[config.mk]
export PLATFORM = asap7
export DESIGN_NAME = sha1_apb_sequencer
export DESIGN_NICKNAME = d
export VERILOG_FILES = /design/src/rtl/sha1_apb_sequencer.sv
export SDC_FILE = /design/constraint.sdc
export NUM_CORES = 1
export LEC_CHECK = 0
export ABC_AREA = 0
export BUFFER_PORTS_ARGS = -buffer_cell BUFx4_ASAP7_75t_R
export CAP_MARGIN = 20
export CORE_ASPECT_RATIO = 0.5
export CORE_MARGIN = 1.5
export CORE_UTILIZATION = 39
export CORNER = TC
export CTS_BUF_LIST = BUFx2_ASAP7_75t_R BUFx4_ASAP7_75t_R BUFx8_ASAP7_75t_R
export DETAILED_ROUTE_END_ITERATION = 12
export PLACE_DENSITY = 0.73
export SLEW_MARGIN = 15
export SYNTH_ARGS = -nofsm -noshare
export SYNTH_HDL_FRONTEND = slang
export SYNTH_SLANG_ARGS = --single-unit
[constraint.sdc]
# times in ps, capacitances in fF
create_clock -name PCLK_IN -period 780 [get_ports PCLK_IN]
set_input_delay 156 -clock PCLK_IN [delete_from_list [all_inputs] [get_ports PCLK_IN]]
set_output_delay 156 -clock PCLK_IN [all_outputs]
set_load 10 [all_outputs]
[src/rtl/sha1_apb_sequencer.sv]
// APB master that streams one 16-word block into the SHA-1 peripheral, starts
// compression, waits with a timeout and reads H0..H4 back as a 160-bit digest.
module sha1_apb_sequencer #(
    parameter int TIMEOUT_CYCLES = 1023
) (
    input  logic         PCLK_IN,
    input  logic         PRESET_IN,
    input  logic         msg_valid,
    output logic         msg_ready,
    input  logic [31:0]  msg_data,
    input  logic         msg_first,
    output logic         digest_valid,
    input  logic         digest_ready,
    output logic [159:0] digest_data,
    output logic         busy,
    output logic         error,
    output logic         PRESETn_OUT,
    output logic         PSEL_OUT,
    output logic         PENABLE_OUT,
    output logic         PWRITE_OUT,
    output logic [4:0]   PADDR_OUT,
    output logic [31:0]  PWDATA_OUT,
    input  logic         PREADY_IN,
    input  logic [31:0]  PRDATA_IN
);
    localparam int TW = $clog2(TIMEOUT_CYCLES + 1);

    typedef enum logic [2:0] {
        IDLE, CORE_RST, WRITE, START, WAIT, READ, DONE, ERR
    } state_t;

    state_t        state, state_nx;
    logic [3:0]    wcnt, wcnt_nx;
    logic [TW-1:0] tcnt, tcnt_nx;
    logic [2:0]    rcnt, rcnt_nx;
    logic          error_nx;
    logic          psel_nx, penable_nx, pwrite_nx;
    logic [4:0]    paddr_nx;
    logic [31:0]   pwdata_nx;
    logic          capture;

    assign msg_ready    = (state == WRITE);
    assign digest_valid = (state == DONE);
    assign busy         = (state != IDLE);

    always_comb begin
        state_nx   = state;
        wcnt_nx    = wcnt;
        tcnt_nx    = tcnt;
        rcnt_nx    = rcnt;
        error_nx   = error;
        psel_nx    = 1'b0;
        penable_nx = 1'b0;
        pwrite_nx  = 1'b0;
        paddr_nx   = PADDR_OUT;
        pwdata_nx  = PWDATA_OUT;
        capture    = 1'b0;
        case (state)
            IDLE: begin
                if (msg_valid) begin
                    state_nx = msg_first ? CORE_RST : WRITE;
                    error_nx = 1'b0;
                end
            end
            CORE_RST: state_nx = WRITE;
            WRITE: begin
                if (msg_valid) begin
                    psel_nx   = 1'b1;
                    pwrite_nx = 1'b1;
                    paddr_nx  = {1'b0, wcnt};
                    pwdata_nx = msg_data;
                    wcnt_nx   = wcnt + 4'd1;
                    if (wcnt == 4'd15) state_nx = START;
                end
            end
            START: begin
                psel_nx    = 1'b1;
                penable_nx = 1'b1;
                paddr_nx   = 5'd0;
                tcnt_nx    = '0;
                state_nx   = WAIT;
            end
            WAIT: begin
                // The core still reports ready during the enable cycle, so the
                // first WAIT cycle (tcnt==0) cannot signal completion.
                if (tcnt != '0 && PREADY_IN) begin
                    paddr_nx = 5'd16;
                    rcnt_nx  = 3'd0;
                    state_nx = READ;
                end else if (tcnt == TW'(TIMEOUT_CYCLES - 1)) begin
                    error_nx = 1'b1;
                    state_nx = ERR;
                end else begin
                    psel_nx = 1'b1;
                    tcnt_nx = tcnt + TW'(1);
                end
            end
            READ: begin
                // Read data lags the address by one cycle: capture from rcnt 1..5.
                capture = (rcnt != 3'd0);
                if (rcnt < 3'd4) paddr_nx = 5'd17 + {2'b00, rcnt};
                if (rcnt == 3'd5) state_nx = DONE;
                else              rcnt_nx  = rcnt + 3'd1;
            end
            DONE: if (digest_ready) state_nx = IDLE;
            ERR:  state_nx = IDLE;
            default: state_nx = IDLE;
        endcase
    end

    always_ff @(posedge PCLK_IN or posedge PRESET_IN) begin
        if (PRESET_IN) begin
            state       <= IDLE;
            wcnt        <= '0;
            tcnt        <= '0;
            rcnt        <= '0;
            error       <= 1'b0;
            PRESETn_OUT <= 1'b0;
            PSEL_OUT    <= 1'b0;
            PENABLE_OUT <= 1'b0;
            PWRITE_OUT  <= 1'b0;
            PADDR_OUT   <= '0;
            PWDATA_OUT  <= '0;
            digest_data <= '0;
        end else begin
            state       <= state_nx;
            wcnt        <= wcnt_nx;
            tcnt        <= tcnt_nx;
            rcnt        <= rcnt_nx;
            error       <= error_nx;
            PRESETn_OUT <= !(state_nx == CORE_RST || state_nx == ERR);
            PSEL_OUT    <= psel_nx;
            PENABLE_OUT <= penable_nx;
            PWRITE_OUT  <= pwrite_nx;
            PADDR_OUT   <= paddr_nx;
            PWDATA_OUT  <= pwdata_nx;
            if (capture) digest_data <= {digest_data[127:0], PRDATA_IN};
        end
    end
endmodule

==> results of run 1 <==
power by group through the flow:
stage | combinational [mW] | sequential (mW) | clock [mW]
after global routing | 1.23 | 0.563 | 0.294
after global placement | 1.19 | 0.561 | 0
after detailed placement | 1.20 | 0.563 | 0
after floorplan | 0.910 | 0.551 | 0
final | 1.20 | 0.556 | 0.279
after CTS | 1.20 | 0.556 | 0.282
state kept, by name, summed over array words and instances (netlist names):
signal / cells
PENABLE_OUT: 1
state: 3
PWRITE_OUT: 1
error: 1
rcnt: 3
PADDR_OUT: 5
PRESETn_OUT: 1
digest_data: 160
wcnt: 4
tcnt: 10
PWDATA_OUT: 32
PSEL_OUT: 1
cell type report:
| type | instances | area (um^2) | area share [%] |
|---|---|---|---|
| well taps | 126 | 3.674 | 1.906 |
| repair buffers | 282 | 29.42 | 15.26 |
| inverters | 224 | 9.900 | 5.135 |
| multi-input cells | 503 | 49.08 | 25.45 |
| clock inverters | 6 | 0.4082 | 0.2117 |
| clock buffers | 41 | 6.459 | 3.350 |
| flip-flops and latches | 222 | 84.16 | 43.65 |
| tie cells | 222 | 9.710 | 5.036 |
logic make-up after synthesis:
family          Yosys count  share of synthesized area [%]
xor+xnor                  3                         0.3228
flops                   222                          56.47
other cells               1                        0.02935
buf+inv                 294                          10.58
simple gates            265                          16.08
compound gates          235                          16.52
worst reg2reg max path, stage delays in order, from the launching register on:
cell,delay [ps]
DFFASRHQNx1,82
INVx2,30
OR3x1,48
NOR2x2,95
BUFx10,71
OA21x2,99
worst min-delay path by stage:
stage,start,slack [ps],cells after the start,endpoint
detailed placement,PADDR_OUT[3]$_DFFE_PP0P_,59,1,PADDR_OUT[3]$_DFFE_PP0P_
finish,PADDR_OUT[0]$_DFFE_PP0P_,58,1,PADDR_OUT[0]$_DFFE_PP0P_
global route,PADDR_OUT[3]$_DFFE_PP0P_,60,1,PADDR_OUT[3]$_DFFE_PP0P_
floorplan,PADDR_OUT[2]$_DFFE_PP0P_,56,1,PADDR_OUT[2]$_DFFE_PP0P_
global placement,PADDR_OUT[1]$_DFFE_PP0P_,59,1,PADDR_OUT[1]$_DFFE_PP0P_
CTS,PADDR_OUT[3]$_DFFE_PP0P_,59,1,PADDR_OUT[3]$_DFFE_PP0P_
cells in the final DEF (no fill, tap or decap), types with 3 or more instances in the layout:
cell type    instances
TIEHIx1            222
OA211x2              4
OR3x1              176
OR2x2               37
OR4x1                3
OA21x2             196
BUFx2                7
DFFASRHQNx1        222
XOR2x2               3
BUFx4              274
AND4x1               5
AND3x1               6
INVx1              219
BUFx8               34
AO21x2               4
AND2x2               6
AOI21x1              5
NAND2x2              5
NAND2x1             10
BUFx6f               5
NOR2x1               7
INVx2                8
OAI21x1              7
OR5x1                3
AO21x1              11
routing by layer:
layer  wire, um  part of all wire, %  up-vias  GRT usage (%)
M1            -                    -     3946              -
M2         1126                   31     6057          15.91
M3         1948                   53      694          18.60
M4          263                  7.2      333          2.235
M5          331                  9.0        0          3.862
M6            0                    0        0              0
M7            0                    0        -              0
==> metrics, run 1 <==
status=finished, violations left; failing checks=slew limit; Buf+Inv Stages, Crit Path=2; Reg clk slew, reported paths=15 ps; Most used DFF post-synth=DFFASRHQNx1; FFs w/ async S/R, synth=100.0%; Overflow after GRT=0; Final Core Density=51.76%; CP arrival=507 ps; # hold bufs at CTS=0; Worst Setup EP=digest_data[116]$_DFFE_PP0P_; Worst Skew=4.449 ps; instance count on the critical path=5; Post-Syn Instances=1020; Layout Nets=1551; CP max stage delay=94 ps; Fillers=1864; Synth top area share=56.47%; biggest area consumer among synthesized cells=DFFASRHQNx1; post-synthesis cell area=149.0 um^2; pwr dens=10540 mW/mm^2; Crit. End Element=flip-flop; CTS tree=done; Post CTS Setup Buffer Count=0; Die Wd=30.65 um; gpl congestion=0.5791; synthesis-stage register bit count=222; Area growth, synth to finish=29.37%; I/O pins=275; first-pass GRT wire length=5522 um; total CTS buffers=26; later-pin clock latency in the skew report=83 ps; most frequent cell after synthesis=DFFASRHQNx1; Final Setup Violations=0; r2r endpoint=digest_data[116]$_DFFE_PP0P_; sequential share of power=27.4%; maximum clock path buffer count=3; Die H=16.82 um; DRT Pass-1 Iters=4; switching pwr=0.9744 mW; Die ar.=515.5 um^2; Sw Ratio=47.96%; clock sinks=222; cell internal pwr=1.057 mW; peak supply drop=2.922 mV; CP max FO=100; combinational share of power=58.9%; post-route ant nets=0; core area=372.5 um^2; critical path's slowest cell=NOR2x2; cell area after layout=192.8 um^2; Post-DP HPWL=2623 um; final wirelength=3669 um; family with the most delay on the worst path=simple AND/OR/NAND/NOR gates; FF-to-FF setup slack=335 ps; DP Cell Count=1576; Clk pwr share=13.7%; CP Launch Point=state[1]$_DFF_PP0_; number of cells on the worst reg-to-reg path=5; CP required=843 ps; Tot Pwr=2.032 mW; Via density=6.784; largest cells by area after synthesis=DFFASRHQNx1 56%, OA21x2 13%, OR3x1 10%; 1st-iter DRT viols=284; Placement Cell Area=185.2 um^2; Max Slew Vio Count=64; max_cap viols=0; IO buf count=274; Non-Filler Instances=1626; RSZ-0062 raised after global routing=no; share of cells above drive strength 1=39.80%; min cycle time layout=444.5 ps; # H-tree levels=1; Max Clock Freq=2.250 GHz; largest net degree at the start of global routing=162; Setup WS pre-CTS=263.9 ps; vias in the first global route=10027; final setup margin=335.5 ps; Seq/Total Area, Yosys=56.47%; n_diodes=0; worst hold slack=58.22 ps; worst-path cell chain=INVx2 > OR3x1 > NOR2x2 > BUFx10 > OA21x2; GR Util All Layers=8.349%; Synth cell types=35; via count=11030; yosys warns=1; Remaining DRCs=0; Setup CP Type=flip-flop to flip-flop; hold crit path type=flip-flop to flip-flop; Initial Util=40.01%; setup TNS=0 ps; leakage power=161.0 nW; Startpoint Class=flip-flop; Worst-Margin Slew=378.9 ps; ratio of final minimum period to clock period=56.99%; Routed WL per cell=2.256 um; Syn Area/Cell=0.1461 um^2; Resized Gates After CTS=0; Slew headroom=-18.42%; RR Startpoint=state[1]$_DFF_PP0_; final hold vios=0; Post-synth top cells=222 x DFFASRHQNx1, 220 x INVx1, 196 x OA21x2; CTS Root Cell=BUFx8; Rows=50
(Power assumes the default switching activity.)
==> inputs of run 2 (changes only) <==
==> constraint.sdc (replaced) <==
# times in ps, capacitances in fF
create_clock -name PCLK_IN -period 400 [get_ports PCLK_IN]
set_input_delay 80 -clock PCLK_IN [delete_from_list [all_inputs] [get_ports PCLK_IN]]
set_output_delay 80 -clock PCLK_IN [all_outputs]
set_load 10 [all_outputs]
==> run 2 against run 1 <==
The flow now finishes without violations; die area stayed put; core utilization hardly changed; power is 95% higher; first-iteration DRC count is 3.2% lower; register-to-register slack worse by 290 ps; wire length is 0.25% lower; critical endpoint is now busy; flip-flop and latch count stayed put; final cell count is 0.18% higher.
==> metrics, run 2 (synthesized netlist as in run 1, its figures left out) <==
Setup CP Type=flip-flop to primary output; CP required=320 ps (-523 ps); Resized Gates After CTS=0 (unchanged); later-pin clock latency in the skew report=83 ps (about the same); status=finished clean; Die H=16.82 um (unchanged); Final Setup Violations=0 (unchanged); n_diodes=0 (unchanged); share of cells above drive strength 1=39.92% (+0.12 points); multi-input combinational cell area=49.08 um^2 (unchanged); ratio of final minimum period to clock period=90.94%; CP arrival=284 ps (-224 ps); Reg clk slew, reported paths=15 ps (about the same); # H-tree levels=1 (unchanged); RSZ-0062 raised after global routing=no; Fillers=1855 (-0.48%); Layout Nets=1555 (+0.26%); Die ar.=515.5 um^2 (unchanged); Die Wd=30.65 um (unchanged); FF-to-FF setup slack=49 ps (-286 ps); final wirelength=3660 um (-0.25%); setup TNS=0 ps (unchanged); CTS Root Cell=BUFx8; Area growth, synth to finish=29.39% (about the same); Max Clock Freq=2.749 GHz; Top Registers=digest_data: 160 flops, PWDATA_OUT: 32 flops, tcnt: 10 flops; peak supply drop=4.885 mV (+67%); Final Core Density=51.77% (about the same); Rows=50 (unchanged); Worst Skew=6.745 ps (+2.296 ps); 1st-iter DRT viols=275 (-3.2%); max reg flops=160 (unchanged); IO buf count=274 (unchanged); M3 routed WL=1898 um (-2.6%); CP max stage delay=87 ps (-7 ps); commonest non-fill, non-tap cell in the layout=BUFx4; Via density=6.751 (-0.48%); Overflow after GRT=0 (unchanged); commonest cells after routing, fill and taps aside=274 x BUFx4, 222 x DFFASRHQNx1, 222 x TIEHIx1; GR Util All Layers=8.324% (-0.025 points); CP Launch Point=state[0]$_DFF_PP0_; Remaining DRCs=0 (unchanged); min cycle time layout=363.8 ps; I/O pins=275 (unchanged); RR Startpoint=state[1]$_DFF_PP0_; max_cap viols=0 (unchanged); first-pass GRT wire length=5527 um (about the same); Initial Util=40.01% (unchanged); routed wl M4=290 um (+10%); CP max FO=8 (-92%); worst-path cell chain=INVx2 > OR3x1 > BUFx4; register area=84.16 um^2 (unchanged); final hold vios=0 (unchanged); via count=10997 (-0.30%); Max Slew Vio Count=0 (-100%); Slew headroom=33.68% (+52 points); # hold bufs at CTS=0 (unchanged); largest net degree at the start of global routing=137 (-15%); hold crit path type=input port to async pin; Startpoint Class=flip-flop; total CTS buffers=25 (-3.8%); Worst-Margin Slew=212.2 ps (-166.7 ps); core area=372.5 um^2 (unchanged); Crit. End Element=primary output; DRT Pass-1 Iters=4 (unchanged); leakage power=160.6 nW (-0.27%); Post-DP HPWL=2647 um (+0.93%); Routed WL per cell=2.247 um (-0.43%); vias in the first global route=9951 (-0.76%); most flop-heavy register=digest_data; clock sinks=222 (unchanged); maximum clock path buffer count=3 (unchanged); Post CTS Setup Buffer Count=0 (unchanged); critical path's slowest cell=DFFASRHQNx1; M2 WL=1112 um (-1.2%); pwr dens=20510 mW/mm^2 (+95%); gpl congestion=0.5738 (-0.92%); post-route ant nets=0 (unchanged); CTS tree=done
-- run 2: cell count changes in the layout (fill, tap and decap cells not counted) --
cell / change
INVx5: -1
BUFx2: +1
INVx6: +1
BUFx3: +6
BUFx6f: -1
BUFx10: +1
INVx2: -2
BUFx24: -1
INVx4: -1
-- run 2: through the flow --
step           hold WS (ps)  area [um^2]  std cells  power, mW  setup slack, ps
2_1_floorplan         56.03        158.7       1241      2.845            23.18
3_3_place_gp          59.00        186.1       1584      3.422            97.00
3_5_place_dp          58.77        186.1       1584      3.441            90.79
4_1_cts               22.07        192.8       1629      3.977            34.02
5_1_grt               16.83        192.8       1629      4.062            26.66
6_report              19.11        192.8       1629      3.954            36.23
-- run 2: final timing paths --
path	cells after the start	end
hold reg to reg	1	PADDR_OUT[1]$_DFFE_PP0P_
setup / recovery	3	busy
min in group PCLK_IN	3	state[2]$_DFF_PP0_
max in group asynchronous	3	PWDATA_OUT[7]$_DFFE_PP0P_
setup reg to reg	5	digest_data[115]$_DFFE_PP0P_
hold / removal	2	PWDATA_OUT[16]$_DFFE_PP0P_
-- run 2: layout make-up --
cell class	count	area share (%)
multi-input combinational	503	25.45
inverter	224	5.149
tie	222	5.036
timing repair buffer	287	15.33
sequential	222	43.64
tap	126	1.905
clock inverter	3	0.09829
clock buffer	42	3.387
-- run 2: worst max-delay path: cells and delay by family, from the launching register on --
family | cells | cell delay [ps]
DFF | 1 | 87
buffers and inverters | 2 | 70
and+or+nand+nor | 1 | 43
-- run 2: metal layers --
| metal | up-vias | GRT usage [%] | part of all wire, % |
|---|---|---|---|
| M5 | 2 | 4.208 | 9.8 |
| M7 | - | 0 | 0 |
| M3 | 747 | 18.06 | 52 |
| M4 | 335 | 2.175 | 7.9 |
| M2 | 5960 | 16.18 | 30 |
| M1 | 3953 | - | - |
| M6 | 0 | 0 | 0 |
-- run 2: report_power, final --
| group | internal, mW | total [mW] | leakage, nW | switching (mW) |
|---|---|---|---|---|
| combinational | 0.784 | 2.34 | 117 | 1.55 |
| sequential | 0.969 | 1.08 | 34.8 | 0.112 |
| clock | 0.308 | 0.537 | 8.84 | 0.229 |
==> inputs of run 3 (changes only) <==
--- a/config.mk
+++ b/config.mk
@@ -8,13 +8,15 @@
 export ABC_AREA = 0
 export BUFFER_PORTS_ARGS = -buffer_cell BUFx4_ASAP7_75t_R
 export CAP_MARGIN = 20
+export CELL_PAD_IN_SITES_DETAIL_PLACEMENT = 0
+export CELL_PAD_IN_SITES_GLOBAL_PLACEMENT = 1
 export CORE_ASPECT_RATIO = 0.5
 export CORE_MARGIN = 1.5
 export CORE_UTILIZATION = 39
 export CORNER = TC
 export CTS_BUF_LIST = BUFx2_ASAP7_75t_R BUFx4_ASAP7_75t_R BUFx8_ASAP7_75t_R
 export DETAILED_ROUTE_END_ITERATION = 12
-export PLACE_DENSITY = 0.73
+export PLACE_DENSITY = 0.86
 export SLEW_MARGIN = 15
 export SYNTH_ARGS = -nofsm -noshare
 export SYNTH_HDL_FRONTEND = slang
==> run 3 against run 2 <==
The run now ends with slew limit unresolved; first-iteration DRC count rose by 9.5%; clock skew rose by 0.86 ps; power fell by 0.98%; clock power fell by 7.1%; setup slack got worse by 31 ps; hold slack got worse by 3.2 ps; final cell count fell by 0.18%; clock-buffer cell count fell by 1; non-clock buffer count did not move; critical path depth rose by 2; wire length barely moved.
==> metrics, run 3 (synthesized netlist as in run 1, its figures left out) <==
Die Wd=30.65 um (unchanged); DP Cell Count=1584 (unchanged); Die ar.=515.5 um^2 (unchanged); gpl congestion=0.5710 (-0.49%); # hold bufs at CTS=0 (unchanged); Worst-Margin Slew=321.0 ps (+108.8 ps); final hold vios=0 (unchanged); via count=10974 (-0.21%); Post CTS Setup Buffer Count=0 (unchanged); max_cap viols=0 (unchanged); Rows=50 (unchanged); Non-Filler Instances=1626 (-0.18%); Setup CP Type=flip-flop to flip-flop; Initial Util=40.01% (unchanged); ratio of final minimum period to clock period=98.77% (+7.8 points); Max Clock Freq=2.531 GHz (-7.9%); CP required=475 ps (+155 ps); maximum clock path buffer count=3 (unchanged); post-route ant nets=0 (unchanged); Crit. End Element=flip-flop; vias in the first global route=10061 (+1.1%); commonest non-fill, non-tap cell in the layout=BUFx4; min cycle time layout=395.1 ps (+31.32 ps); n_diodes=0 (unchanged); DRT Pass-1 Iters=4 (unchanged); pwr dens=20350 mW/mm^2 (-0.76%); Area growth, synth to finish=29.10%; commonest cells after routing, fill and taps aside=274 x BUFx4, 222 x DFFASRHQNx1, 222 x TIEHIx1; Slew headroom=-0.3099% (-34 points); # H-tree levels=1 (unchanged); Final Setup Violations=0 (unchanged); CTS tree=done; Routed WL per cell=2.250 um (+0.16%); I/O pins=275 (unchanged); core area=372.5 um^2 (unchanged); final wirelength=3659 um (about the same); status=finished, violations left; CP Launch Point=state[1]$_DFF_PP0_; Startpoint Class=flip-flop; Top Registers=digest_data: 160 flops, PWDATA_OUT: 32 flops, tcnt: 10 flops; CP arrival=470 ps (+186 ps); hold crit path type=input port to async pin; Die H=16.82 um (unchanged); setup TNS=0 ps (unchanged); later-pin clock latency in the skew report=84 ps (about the same); most flop-heavy register=digest_data; Post-DP HPWL=2654 um (+0.27%); largest net degree at the start of global routing=161 (+18%); total CTS buffers=25 (unchanged); max reg flops=160 (unchanged); GR Util All Layers=8.342% (+0.018 points); RR Startpoint=state[1]$_DFF_PP0_; Layout Nets=1555 (unchanged); CTS Root Cell=BUFx8; Reg clk slew, reported paths=16 ps (about the same); CP max FO=160 (+152); leakage power=160.5 nW (about the same); clock sinks=222 (unchanged); Tot Pwr=3.915 mW (-0.98%); RSZ-0062 raised after global routing=no; share of cells above drive strength 1=39.80% (-0.12 points); Via density=6.749 (about the same); Worst Skew=7.601 ps (+0.8564 ps); failing checks=slew limit; IO buf count=274 (unchanged); Remaining DRCs=0 (unchanged); number of cells on the worst reg-to-reg path=5 (unchanged); Resized Gates After CTS=0 (unchanged); Max Slew Vio Count=10 (+10); peak supply drop=5.604 mV (+15%); Overflow after GRT=0 (unchanged); 1st-iter DRT viols=301 (+9.5%); first-pass GRT wire length=5546 um (+0.34%)
==> run 3: cell types whose count changed in the layout (fill, tap and decap cells not counted) <==
| cell | delta |
|---|---|
| BUFx2 | +4 |
| INVx2 | -2 |
| BUFx6f | +2 |
| INVx6 | +1 |
| BUFx3 | -3 |
| BUFx8 | -5 |
| BUFx10 | +1 |
| INVx3 | -1 |
==> run 3: layout make-up <==
| cell class | count | area [um^2] |
|---|---|---|
| Timing Repair Buffer | 287 | 29.80 |
| Multi-Input combinational cell | 503 | 49.08 |
| Clock inverter | 1 | 0.1166 |
| Inverter | 224 | 9.929 |
| Sequential cell | 222 | 84.16 |
| Tie cell | 222 | 9.710 |
| Tap cell | 126 | 3.674 |
| Fill cell | 1901 | 180.1 |
| Clock buffer | 41 | 5.949 |
==> run 3: worst paths after layout <==
kind,endpoint,slack [ps]
worst min-delay path,digest_data[63]$_DFFE_PP0P_,16
worst max-delay path,digest_data[83]$_DFFE_PP0P_,5
min in group PCLK_IN,state[2]$_DFF_PP0_,33
max in group asynchronous,digest_data[96]$_DFFE_PP0P_,237
worst min register to register,PADDR_OUT[2]$_DFFE_PP0P_,58
worst max register to register,digest_data[83]$_DFFE_PP0P_,5
==> run 3: critical path: stages (launching register included) <==
cell and delay (ps):
DFFASRHQNx1 81, INVx2 29, OR3x1 48, BUFx10 43, OR3x1 67, OA21x2 20
==> run 3: layer usage <==
metal  track usage, %  vias to the layer above  wire, um
M1                  -                     3950         -
M2              16.20                     6016      1147
M3              18.49                      684      1928
M4              2.115                      322       247
M5              3.775                        2       336
M6                  0                        0         0
M7                  0                        -         0
==> run 3: report_power, final <==
part           switching [mW]  total [mW]  internal [mW]
clock                   0.224       0.499          0.275
sequential              0.113        1.08          0.969
combinational            1.55        2.33          0.783
total                    1.89        3.92           2.03
==> run 3: metrics by stage <==
step,util [%],hold WS (ps),cell area [um^2],setup slack (ps)
global route,51.65,12.63,192.4,22.89
finish,51.65,15.88,192.4,4.915
CTS,51.65,21.77,192.4,32.59
floorplan,-,56.03,158.7,23.18
detailed placement,50.02,59.08,186.3,89.27
global placement,50.02,58.45,186.3,94.43
